--- config.mk ---
export PLATFORM = asap7
export DESIGN_NAME = mem_port_arbiter
export DESIGN_NICKNAME = d
export VERILOG_FILES = /design/src/rtl/mem_port_arbiter.sv
export SDC_FILE = /design/constraint.sdc
export NUM_CORES = 1
export LEC_CHECK = 0
export BUFFER_PORTS_ARGS = -buffer_cell BUFx2_ASAP7_75t_R
export CAP_MARGIN = 20
export CORE_MARGIN = 1
export CORE_UTILIZATION = 30
export CORNER = BC
export CTS_CLUSTER_DIAMETER = 5
export CTS_CLUSTER_SIZE = 40
export DETAILED_ROUTE_END_ITERATION = 12
export GPL_TIMING_DRIVEN = 0
export HOLD_SLACK_MARGIN = 10.0
export MAX_ROUTING_LAYER = M5
export SETUP_SLACK_MARGIN = 30.0
export SYNTH_ARGS = -nofsm -noshare
export SYNTH_HDL_FRONTEND = slang
export SYNTH_SLANG_ARGS = --single-unit
--- constraint.sdc ---
# times in ps, capacitances in fF
create_clock -name clk -period 130 [get_ports clk]
set_input_delay 26 -clock clk [delete_from_list [all_inputs] [get_ports clk]]
set_output_delay 26 -clock clk [all_outputs]
set_load 1 [all_outputs]
--- src/rtl/mem_port_arbiter.sv ---
// ============================================================================
// mem_port_arbiter : 4-requester round-robin owner arbiter for a shared 16-bit
// 4:1 datapath mux. Optional forced release under macro ARB_TIMEOUT_EN.
// Revision 1.0
// ============================================================================
`default_nettype none

module mem_port_arbiter #(
  parameter int TIMEOUT_CYCLES = 16
) (
  input  logic       clk,
  input  logic       reset,
  input  logic [3:0] req,
  output logic [3:0] grant,
  output logic [1:0] sel,
  output logic       busy,
  output logic       timeout
);

  typedef enum logic [1:0] {
    IDLE    = 2'd0,
    GRANT   = 2'd1,
    RELEASE = 2'd2
  } state_t;

  state_t     state, state_next;
  logic [3:0] grant_next;
  logic [1:0] sel_next;
  logic [1:0] ptr, ptr_next;
  logic [1:0] winner;
  logic       found;

  if (TIMEOUT_CYCLES < 2 || TIMEOUT_CYCLES > 255) begin : g_bad_timeout
    $error("mem_port_arbiter: TIMEOUT_CYCLES must be within 2..255");
  end

`ifdef ARB_TIMEOUT_EN
  // Counter holds the number of GRANT cycles already completed by the owner.
  localparam logic [7:0] LIMIT = 8'(TIMEOUT_CYCLES - 1);
  logic [7:0] cnt, cnt_next;
  logic       timeout_next;
`endif

  // First requesting index at or after ptr, ascending and wrapping.
  always_comb begin
    winner = ptr;
    found  = 1'b0;
    for (int i = 0; i < 4; i++) begin
      if (!found && req[ptr + 2'(i)]) begin
        winner = ptr + 2'(i);
        found  = 1'b1;
      end
    end
  end

  always_comb begin
    state_next = state;
    grant_next = grant;
    sel_next   = sel;
    ptr_next   = ptr;
`ifdef ARB_TIMEOUT_EN
    cnt_next     = cnt;
    timeout_next = 1'b0;
`endif
    case (state)
      IDLE: begin
        if (found) begin
          state_next = GRANT;
          grant_next = 4'b0001 << winner;
          sel_next   = winner;
`ifdef ARB_TIMEOUT_EN
          cnt_next   = 8'd0;
`endif
        end
      end
      GRANT: begin
`ifdef ARB_TIMEOUT_EN
        cnt_next = cnt + 8'd1;
`endif
        if (!req[sel]) begin
          state_next = RELEASE;
          grant_next = 4'b0000;
          ptr_next   = sel + 2'd1;
        end
`ifdef ARB_TIMEOUT_EN
        else if (cnt == LIMIT) begin
          state_next   = RELEASE;
          grant_next   = 4'b0000;
          ptr_next     = sel + 2'd1;
          timeout_next = 1'b1;
        end
`endif
      end
      RELEASE: begin
        state_next = IDLE;
      end
      default: begin
        state_next = IDLE;
        grant_next = 4'b0000;
      end
    endcase
  end

  always_ff @(posedge clk) begin
    if (reset) begin
      state <= IDLE;
      grant <= 4'b0000;
      sel   <= 2'd0;
      ptr   <= 2'd0;
    end else begin
      state <= state_next;
      grant <= grant_next;
      sel   <= sel_next;
      ptr   <= ptr_next;
    end
  end

`ifdef ARB_TIMEOUT_EN
  always_ff @(posedge clk) begin
    if (reset) begin
      cnt     <= 8'd0;
      timeout <= 1'b0;
    end else begin
      cnt     <= cnt_next;
      timeout <= timeout_next;
    end
  end
`else
  assign timeout = 1'b0;
`endif

  assign busy = (state == GRANT) || (state == RELEASE);

endmodule

`default_nettype wire
==> results.md, run 1 <==
- Post-Synthesis Cell Area: 10.8 um2
- Rows: 21
- Routed Antenna Nets: 0
- Maxcap violations: 0
- Critical-path maximum fanout: 4
- DR WL/cell: 1.32 um
- Worst vdd ir: 5.96 mV
- RePlAce Congestion: about 0.5
- H-tree depth: 1
- Startpoint Class: flip-flop
- M4 routed WL: approximately 13 um
- Period utilization: 114%
- Core area: around 34 um2
- DR vias: a little over 800
- Fin crit period: around 150 ps
- Final Cell Area: 14.3 um2
- Async SR Flop Fraction: 0%
- Post-Synthesis Cells: 82
- Vias in the first global route: 810
- Endpoints failing hold: 0
- Count of cell types in the netlist: 30
- Cell Pwr Density: about 33000 nW/um2
- Fmax: just under 7000 MHz
- Pleak: between 8 and 9 nW
- Simple-gate share of the synthesized area: 18.2%
- Core Util, Final: between 40 and 50%
- Total routed wirelength: just under 200 um
- Share of cells above drive strength 1: slightly above 60%
- Failing checks: negative setup slack
- Total CTS buffers: 3
- RSZ-0062 raised after global routing: yes
- Die Ht: 7.99 um
- Yosys Warn Count: 1
- Ports: 14
- Max Slew Vio Count: 0
- Clock transition at path regs: 14 ps
- CTS tree: done
- Post-synth top area cell: DFFHQNx1
- Clock tree root driver cell: BUFx2
- Global Route Usage Sum: 5.25%
- # nets final: between 100 and 150
- IO Port Bufs: 10
- Design Power: ~0.47 mW
- Status: finished, violations left
- Final setup vio count: 12
- Largest net degree at the start of global routing: 11
- Top FF cell, synth: DFFHQNx1
- Cell area after placement: between 10 and 15 um2
- First-pass GRT wire length: between 300 and 400 um
- Top cell type's share of synthesized area: between 20% and 30%
- Area share of xor/xnor cells in the synthesized design: about 3%
- Die area: about 64 um2
- Placed insts: 134
- 1st-iter DRT viols: 15
- 1st-pass router iterations: 2
- M3 wire len: slightly above 90 um
- # fillers: between 150 and 200
- Register area share after synthesis: between 20% and 30%
- GR Overflow Total: 0
- Final WS setup: -18.7 ps
- Avg Inst Size Synth: approximately 0.13 um2
- Adder-Cell Fraction of Synth Area: 0%
- Die Span X: 7.99 um
- CTS sink count: 10
- Max_slew headroom: 86.8%
- Clock buffer depth: 2
- Post-route setup TNS: -149 ps
- Top cells by count, synth: DFFHQNx1, INVx1, AND2x2, NAND2x1, OA211x2
- Wl on M2: about 80 um
- Top cells by area, synth: DFFHQNx1, OA211x2, AND2x2
- Vias per std cell: 5.52
- Endpoint class of the critical path: flip-flop
- Syn_nets: 88
- Non-Filler Instances: approximately 150
- Uppermost routed layer: M5
- Slew @ Worst Pin: around 42 ps
- Post-synthesis compound-gate area fraction: between 30% and 40%
- Flops & latches, synth: 10
- Max Clock Skew: approximately 1.7 ps
- Required time worst endpoint: between 150 and 200 ps
- Initial Util: roughly a third
- Clock latency on the worst-skew pair: roughly 29 ps
- Crit Path Category: flip-flop to flip-flop
- Residual DRC: 0
- DP HPWL: between 150 and 200 um
- Antenna diodes: 0
- Main combinational cell family by area after synthesis: compound AO/OA/AOI/OAI gates
- Worst path arrival time: 175 ps
- Hold Path Class: input port to flip-flop
- Area growth, synth to finish: 32.9%
-- metal layers --
metal	global-route usage, %	up-vias
M5	1.20	0
M2	9.48	426
M3	7.70	35
M7	-	-
M6	-	0
M1	-	343
M4	1.20	7
-- state kept, by name (all words and copies together) (netlist names) --
register / count
grant: 4
ptr: 2
sel: 2
state: 2
-- placed cells by master (no fill, tap or decap) --
master and instances:
XNOR2x2 1, AND2x4 1, XOR2x2 1, AOI21x1 2, INVx1 9, OR4x2 1
NOR3x1 1, AO32x2 4, INVx3 1, OR2x2 3, NAND2x1 5, DFFHQNx2 3
NOR2x1 2, BUFx4f 1, DFFHQNx1 7, AO21x1 3, NAND2x2 1, OA21x2 1
AOI211x1 3, OA211x2 5, OA222x2 2, AO222x2 1, OR3x2 1, TIELOx1 1
AO211x2 1, AND3x1 1, INVx2 2, BUFx6f 6, BUFx2 7, BUFx3 15
AO22x1 3, OA221x2 2, AND2x2 5, AOI22x1 3
-- path summary, 6_finish.rpt --
check	endpoint	slack [ps]	from	depth (start not counted)
worst min register to register	grant[2]	46	grant[2]	2
worst max-delay path	grant[2]	-19	sel[1]	4
worst min-delay path	state[1]	29	reset	3
worst max register to register	grant[2]	-19	sel[1]	4
-- cells by family after synthesis --
kind of cell    Yosys count
compound gates           30
simple gates             21
buf+inv                  18
flops                    10
xor+xnor                  2
other cells               1
-- final cells by class --
type                       instances  area, um2  share of cell area [%]
sequential                        10       2.96                    20.7
tap                               42       1.22                    8.56
buffer                             6      0.773                    5.40
multi-input combinational         53       6.68                    46.7
timing repair buffer              20       1.82                    12.7
inverter                          12      0.583                    4.08
clock buffer                       3      0.219                    1.53
tie                                1     0.0437                   0.306
-- timing repair --
item / 4_1_cts / 5_1_grt
endpoints found under the hold margin: 0 / 0
resized for setup: 9 / 2
hold buffers: 0 / 0
setup buffers: 7 / 3
pin swaps: 11 / 1
gates cloned: 0 / 0
endpoints found under the setup margin: 17 / 17
-- report_power, final --
part | total [mW] | internal, mW | switching [mW]
combinational | 0.239 | 0.139 | 0.100
clock | 0.0689 | 0.0311 | 0.0378
sequential | 0.166 | 0.148 | 0.0181
-- per-stage QoR --
| stage | setup WS [ps] | hold slack (ps) |
|---|---|---|
| finish | -18.7 | 28.5 |
| global route | -20.8 | 29.1 |
| CTS | -19.6 | 28.6 |
| detailed placement | -24.5 | 45.5 |
| global placement | -25.6 | 45.0 |
| floorplan | -16.3 | 42.5 |
-- worst max-delay path, stage by stage, from the launching register on --
cell and delay, ps:
DFFHQNx2 50, AND2x2 21, AO211x2 18, OA211x2 29
AO32x2 28
Note: power is estimated with default switching activity, not from simulation.
==> run 2, diff against run 1 <==
GPL_TIMING_DRIVEN = default   (was 0)
MAX_ROUTING_LAYER = default   (was M5)
==> results.md, run 2 (synthesis results as in run 1) <==
- DR vias: 911 (+12%)
- Cell area after placement: 14.3 um2 (+11%)
- Post-route setup TNS: -183 ps (-33.2 ps)
- Most frequent cells in the layout: BUFx3, INVx1, BUFx2, DFFHQNx1, BUFx6f
- Fmax: 6340 MHz (-5.7%)
- Hold Path Class: input port to flip-flop
- M4 routed WL: 10 um (-23%)
- CTS sink count: 10 (unchanged)
- H-tree depth: 1 (unchanged)
- Ports: 14 (unchanged)
- 1st-pass router iterations: 2 (unchanged)
- Hold Path Stages: 4 (+1)
- Slowest Stage Delay on Critical Path: 39 ps (-11 ps)
- Clock buffer depth: 2 (unchanged)
- Critical-path maximum fanout: 2 (-2)
- Failing checks: negative setup slack
- M3 Use GR: 8.67% (+0.97 points)
- Hold buffer count at CTS: 0 (unchanged)
- Gr busiest metal: M2
- Fin crit period: 158 ps (+9.05 ps)
- Critical-path cell with the highest stage delay: DFFHQNx1
- Worst path arrival time: 132 ps (-44 ps)
- Final Cell Area: 15.8 um2 (+11%)
- Max Clock Skew: 1.64 ps (-0.0172 ps)
- Core area: 33.7 um2 (unchanged)
- Cell Pwr Density: 33800 nW/um2 (+1.9%)
- Worst-case reg-to-reg path depth: 5 (+1)
- Placed insts: 151 (+13%)
- Worst-path cell chain: BUFx3 > BUFx6f > XOR2x2 > BUFx3
- Multi-input gate area: 6.68 um2 (unchanged)
- Slew @ Worst Pin: 43.3 ps (+1.09 ps)
- Startpoint Class: flip-flop
- Antenna diodes: 0 (unchanged)
- Max Slew Vio Count: 0 (unchanged)
- # nets final: 129 (+14%)
- Non-Filler Instances: 164 (+12%)
- Design Power: 0.535 mW (+13%)
- RSZ-0062 raised after global routing: yes
- CTS tree: done
- Share of cells above drive strength 1: 66.4% (+4.5 points)
- Die Ht: 7.99 um (unchanged)
- M3 wire len: 104 um (+13%)
- Endpoints failing hold: 0 (unchanged)
- Vias in the first global route: 875 (+8.0%)
- Final setup vio count: 13 (+1)
- Max_slew headroom: 86.5% (-0.34 points)
- Clock transition at path regs: 15 ps (about the same)
- Clock tree root driver cell: BUFx2
- Largest reg by FF count: grant
- RePlAce Congestion: 0.475 (-3.4%)
- # fillers: 193 (+16%)
- Reg area: 2.95 um2 (-0.49%)
- First-pass GRT wire length: 361 um (+4.6%)
- Area growth, synth to finish: 47.2%
- Leading cell type in the layout, fill and taps excluded: BUFx3
- Global Route Usage Sum: 4.35% (-0.90 points)
- Status: finished, violations left
- Residual DRC: 0 (unchanged)
- Crit Path Category: flip-flop to output pin
- Die area: 63.8 um2 (unchanged)
- CP dominant cell by count: BUFx3
- WHS: 32.1 ps (+3.58 ps)
- Worst vdd ir: 5.77 mV (-3.3%)
- Die Span X: 7.99 um (unchanged)
- IO Port Bufs: 12 (+2)
- Total CTS buffers: 3 (unchanged)
- Vias per std cell: 5.55 (+0.69%)
- Initial Util: 31.9% (unchanged)
- Routed Antenna Nets: 0 (unchanged)
- M2 usage in global routing: 9.06% (-0.42 points)
- Maxcap violations: 0 (unchanged)
- DR WL/cell: 1.33 um (+0.72%)
- Pleak: 10.5 nW (+17%)
- Final WS setup: -27.7 ps (-9.05 ps)
- Clock latency on the worst-skew pair: 29 ps (about the same)
- Period utilization: 121% (+7.0 points)
- Max FFs per register: 4 (unchanged)
- M4 Usage GRT: 0.951% (-0.25 points)
- Rows: 21 (unchanged)
- Required time worst endpoint: 104 ps (-53 ps)
- GR Overflow Total: 0 (unchanged)
- Largest net degree at the start of global routing: 8 (-3)
- DP HPWL: 174 um (+13%)
- Endpoint class of the critical path: output pin
- 1st-iter DRT viols: 13 (-2)
- Wl on M2: 93 um (+13%)
- Total routed wirelength: 218 um (+12%)
==> run 2: path summary, 6_finish.rpt <==
kind	start	to	slack (ps)
worst max-delay path	state[0]	busy	-28
worst min-delay path	reset	state[1]	32
worst max register to register	state[0]	grant[1]	-18
worst min register to register	grant[0]	grant[0]	46
==> run 2: worst max-delay path, delay by kind of cell, from the launching register on <==
kind | cells | cell delay [ps]
flops | 1 | 39
buf+inv | 3 | 41
xor+xnor | 1 | 22
==> run 2: timing repair <==
item	4_1_cts	5_1_grt
endpoints found under the setup margin	17	17
pin swaps	15	1
setup buffers	8	1
gates resized for setup	15	0
==> run 2: final cells by class <==
type                       instances  share of cell area [%]
multi-input combinational         53                    42.2
timing repair buffer              42                    25.3
sequential                        10                    18.6
tap                               42                    7.73
inverter                          12                    3.78
clock buffer                       4                    2.12
tie                                1                   0.276
==> run 2: stage by stage <==
stage          setup WS [ps]  utilization (%)
6_report               -27.7             47.0
5_1_grt                -33.0             47.0
4_1_cts                -28.7             46.8
3_5_place_dp           -21.4             42.4
3_3_place_gp           -21.6             42.4
2_1_floorplan          -16.3                -
==> run 2: where the power goes <==
group	total, mW	internal [mW]	switching [mW]
clock	0.0929	0.0494	0.0435
combinational	0.278	0.168	0.109
sequential	0.164	0.147	0.0171
==> run 2: layer usage <==
metal	part of all wire, %	vias up
M7	0	-
M6	0	0
M5	5.0	0
M4	4.6	9
M3	48	31
M2	43	495
M1	-	376
==> run 3, diff against run 2 <==
CORE_MARGIN = 1.2   (was 1)
==> results.md, run 3 (synthesis results as in run 1) <==
- Required time worst endpoint: 104 ps (about the same)
- Failing checks: negative setup slack
- Worst slack, placed: -22.7 ps (-1.28 ps)
- Worst path top cell family by delay: flip-flops
- Pleak: 10.0 nW (-4.1%)
- # fillers: 191 (-1.0%)
- Max FFs per register: 4 (unchanged)
- Vias per std cell: 5.43 (-2.3%)
- H-tree depth: 1 (unchanged)
- Startpoint Class: flip-flop
- CTS tree: done
- Final setup vio count: 13 (unchanged)
- Worst-case reg-to-reg path depth: 4 (-1)
- Hold buffer count at CTS: 0 (unchanged)
- Period utilization: 117% (-4.1 points)
- Total CTS buffers: 3 (unchanged)
- Maxcap violations: 0 (unchanged)
- 1st-pass router iterations: 2 (unchanged)
- Critical-path maximum fanout: 4 (+2)
- Reg power frac: 31.9% (+1.2 points)
- DR WL/cell: 1.31 um (-1.7%)
- Non-Filler Instances: 160 (-2.4%)
- Critical-path cell with the highest stage delay: DFFHQNx1
- Worst vdd ir: 4.56 mV (-21%)
- Placed insts: 151 (unchanged)
- Status: finished, violations left
- Die Span X: 8.39 um (+5.0%)
- R2R setup slack: -17 ps (about the same)
- Max Clock Skew: 1.59 ps (-0.0442 ps)
- RePlAce Congestion: 0.485 (+2.1%)
- P_sw: 0.169 mW (-0.78%)
- CTS sink count: 10 (unchanged)
- CP dominant cell by count: BUFx3
- RR Endpoint: grant[2]
- Share of cells above drive strength 1: 66.1% (-0.29 points)
- Ports: 14 (unchanged)
- Most frequent cells in the layout: BUFx3, INVx1, BUFx2
- Buf/Inv on CP: 2 (-1)
- Clock buffer depth: 2 (unchanged)
- Slowest Stage Delay on Critical Path: 45 ps (+5 ps)
- Core area: 33.7 um2 (unchanged)
- Clock tree root driver cell: BUFx2
- Die area: 70.4 um2 (+10%)
- Final WS setup: -22.4 ps (+5.27 ps)
- WHS: 30.5 ps (-1.64 ps)
- Area growth, synth to finish: 43.6%
- DR vias: 868 (-4.7%)
- Fmax: 6560 MHz (+3.5%)
- Multi-input gate area: 6.74 um2 (+0.87%)
- Leading cell type in the layout, fill and taps excluded: BUFx3
- CP endpoint: busy
- DP HPWL: 168 um (-3.3%)
- Max Slew Vio Count: 0 (unchanged)
- Largest reg by FF count: grant
- Core Util, Final: 45.9% (-1.1 points)
- Clock transition at path regs: 16 ps (about the same)
- Vias in the first global route: 827 (-5.5%)
- Antenna diodes: 0 (unchanged)
- R2r startpoint: sel[1]
- Cell Pwr Density: 33900 nW/um2 (+0.35%)
- Initial Util: 31.9% (unchanged)
- Critical path startpoint: state[0]
- Reg area: 2.96 um2 (+0.50%)
- Largest net degree at the start of global routing: 7 (-1)
- Endpoints failing hold: 0 (unchanged)
- RSZ-0062 raised after global routing: yes
- M2 usage in global routing: 9.03% (-0.027 points)
- Clock latency on the worst-skew pair: 30 ps (about the same)
- Clock Power Share: 17.9% (+0.5 points)
- Residual DRC: 0 (unchanged)
- Global Route Usage Sum: 4.05% (-0.30 points)
- Gr busiest metal: M2
- Hold Path Class: input port to flip-flop
- Cell area after placement: 14.2 um2 (-0.41%)
- GR Overflow Total: 0 (unchanged)
- Wl on M2: 87 um (-6.5%)
- WP depth: 3 (-1)
- Sw frac: 32.2% (+0.41 points)
- 1st-iter DRT viols: 25 (+12)
- M3 Use GR: 7.66% (-1.0 points)
- Endpoint class of the critical path: output pin
- Final Cell Area: 15.5 um2 (-2.4%)
- Rows: 21 (unchanged)
- Total routed wirelength: 209 um (-4.1%)
- M4 routed WL: 16 um (+60%)
- Worst path arrival time: 126 ps (-5 ps)
- Design Power: 0.524 mW (-2.1%)
- IO Port Bufs: 12 (unchanged)
- Slew @ Worst Pin: 43.5 ps (+0.203 ps)
- Post-route setup TNS: -184 ps (-1.68 ps)
- # nets final: 125 (-3.1%)
- Gate power share: 50.2% (-1.7 points)
- Routed Antenna Nets: 0 (unchanged)
- M3 wire len: 96 um (-7.7%)
- Crit Path Category: flip-flop to output pin
- Fin crit period: 152 ps (-5.27 ps)
- Max_slew headroom: 86.4% (about the same)
- M4 Usage GRT: 1.01% (+0.063 points)
- First-pass GRT wire length: 359 um (-0.55%)
- Int Pwr: 0.355 mW (-2.6%)
- Die Ht: 8.39 um (+5.0%)
- Worst-path cell chain: BUFx3 > XOR2x2 > BUFx3
==> run 3: routing by layer <==
| metal | share of wire [%] | vias to the layer above |
|---|---|---|
| M7 | 0 | - |
| M1 | - | 368 |
| M6 | 0 | 0 |
| M4 | 7.7 | 9 |
| M2 | 42 | 449 |
| M5 | 3.8 | 2 |
| M3 | 46 | 40 |
==> run 3: repair_timing <==
action                     in CTS  in global routing
setup endpoints to repair      17                 17
pin swaps                      10                  4
setup buffers                   5                  0
hold endpoints to repair        0                  0
resized for setup              14                  3
==> run 3: worst min-delay path by stage <==
stage | start | slack (ps) | endpoint | cells after the start
3_3_place_gp | grant[3] | 45 | grant[3] | 2
5_1_grt | reset | 32 | state[1] | 4
4_1_cts | reset | 31 | state[1] | 4
2_1_floorplan | reset | 42 | state[1] | 2
3_5_place_dp | grant[3] | 45 | grant[3] | 2
6_report | reset | 30 | state[1] | 4
==> run 3: power groups by stage <==
stage | Clock (mW) | Combinational [mW] | Sequential [mW]
finish | 0.0938 | 0.263 | 0.167
global route | 0.0987 | 0.276 | 0.168
CTS | 0.0937 | 0.263 | 0.165
detailed placement | 0 | 0.230 | 0.171
global placement | 0 | 0.228 | 0.170
floorplan | 0 | 0.162 | 0.168
==> run 3: final cells by class <==
class                      count  area share, %
tie                            1          0.283
sequential                    10           19.2
timing repair buffer          38           22.9
multi-input combinational     53           43.6
tap                           42           7.92
inverter                      12           3.96
clock buffer                   4           2.17
==> run 3: tightest hold or removal path, cell delays in order <==
cell and delay, ps:
BUFx2 11, INVx1 6, BUFx3 15, AND2x2 14
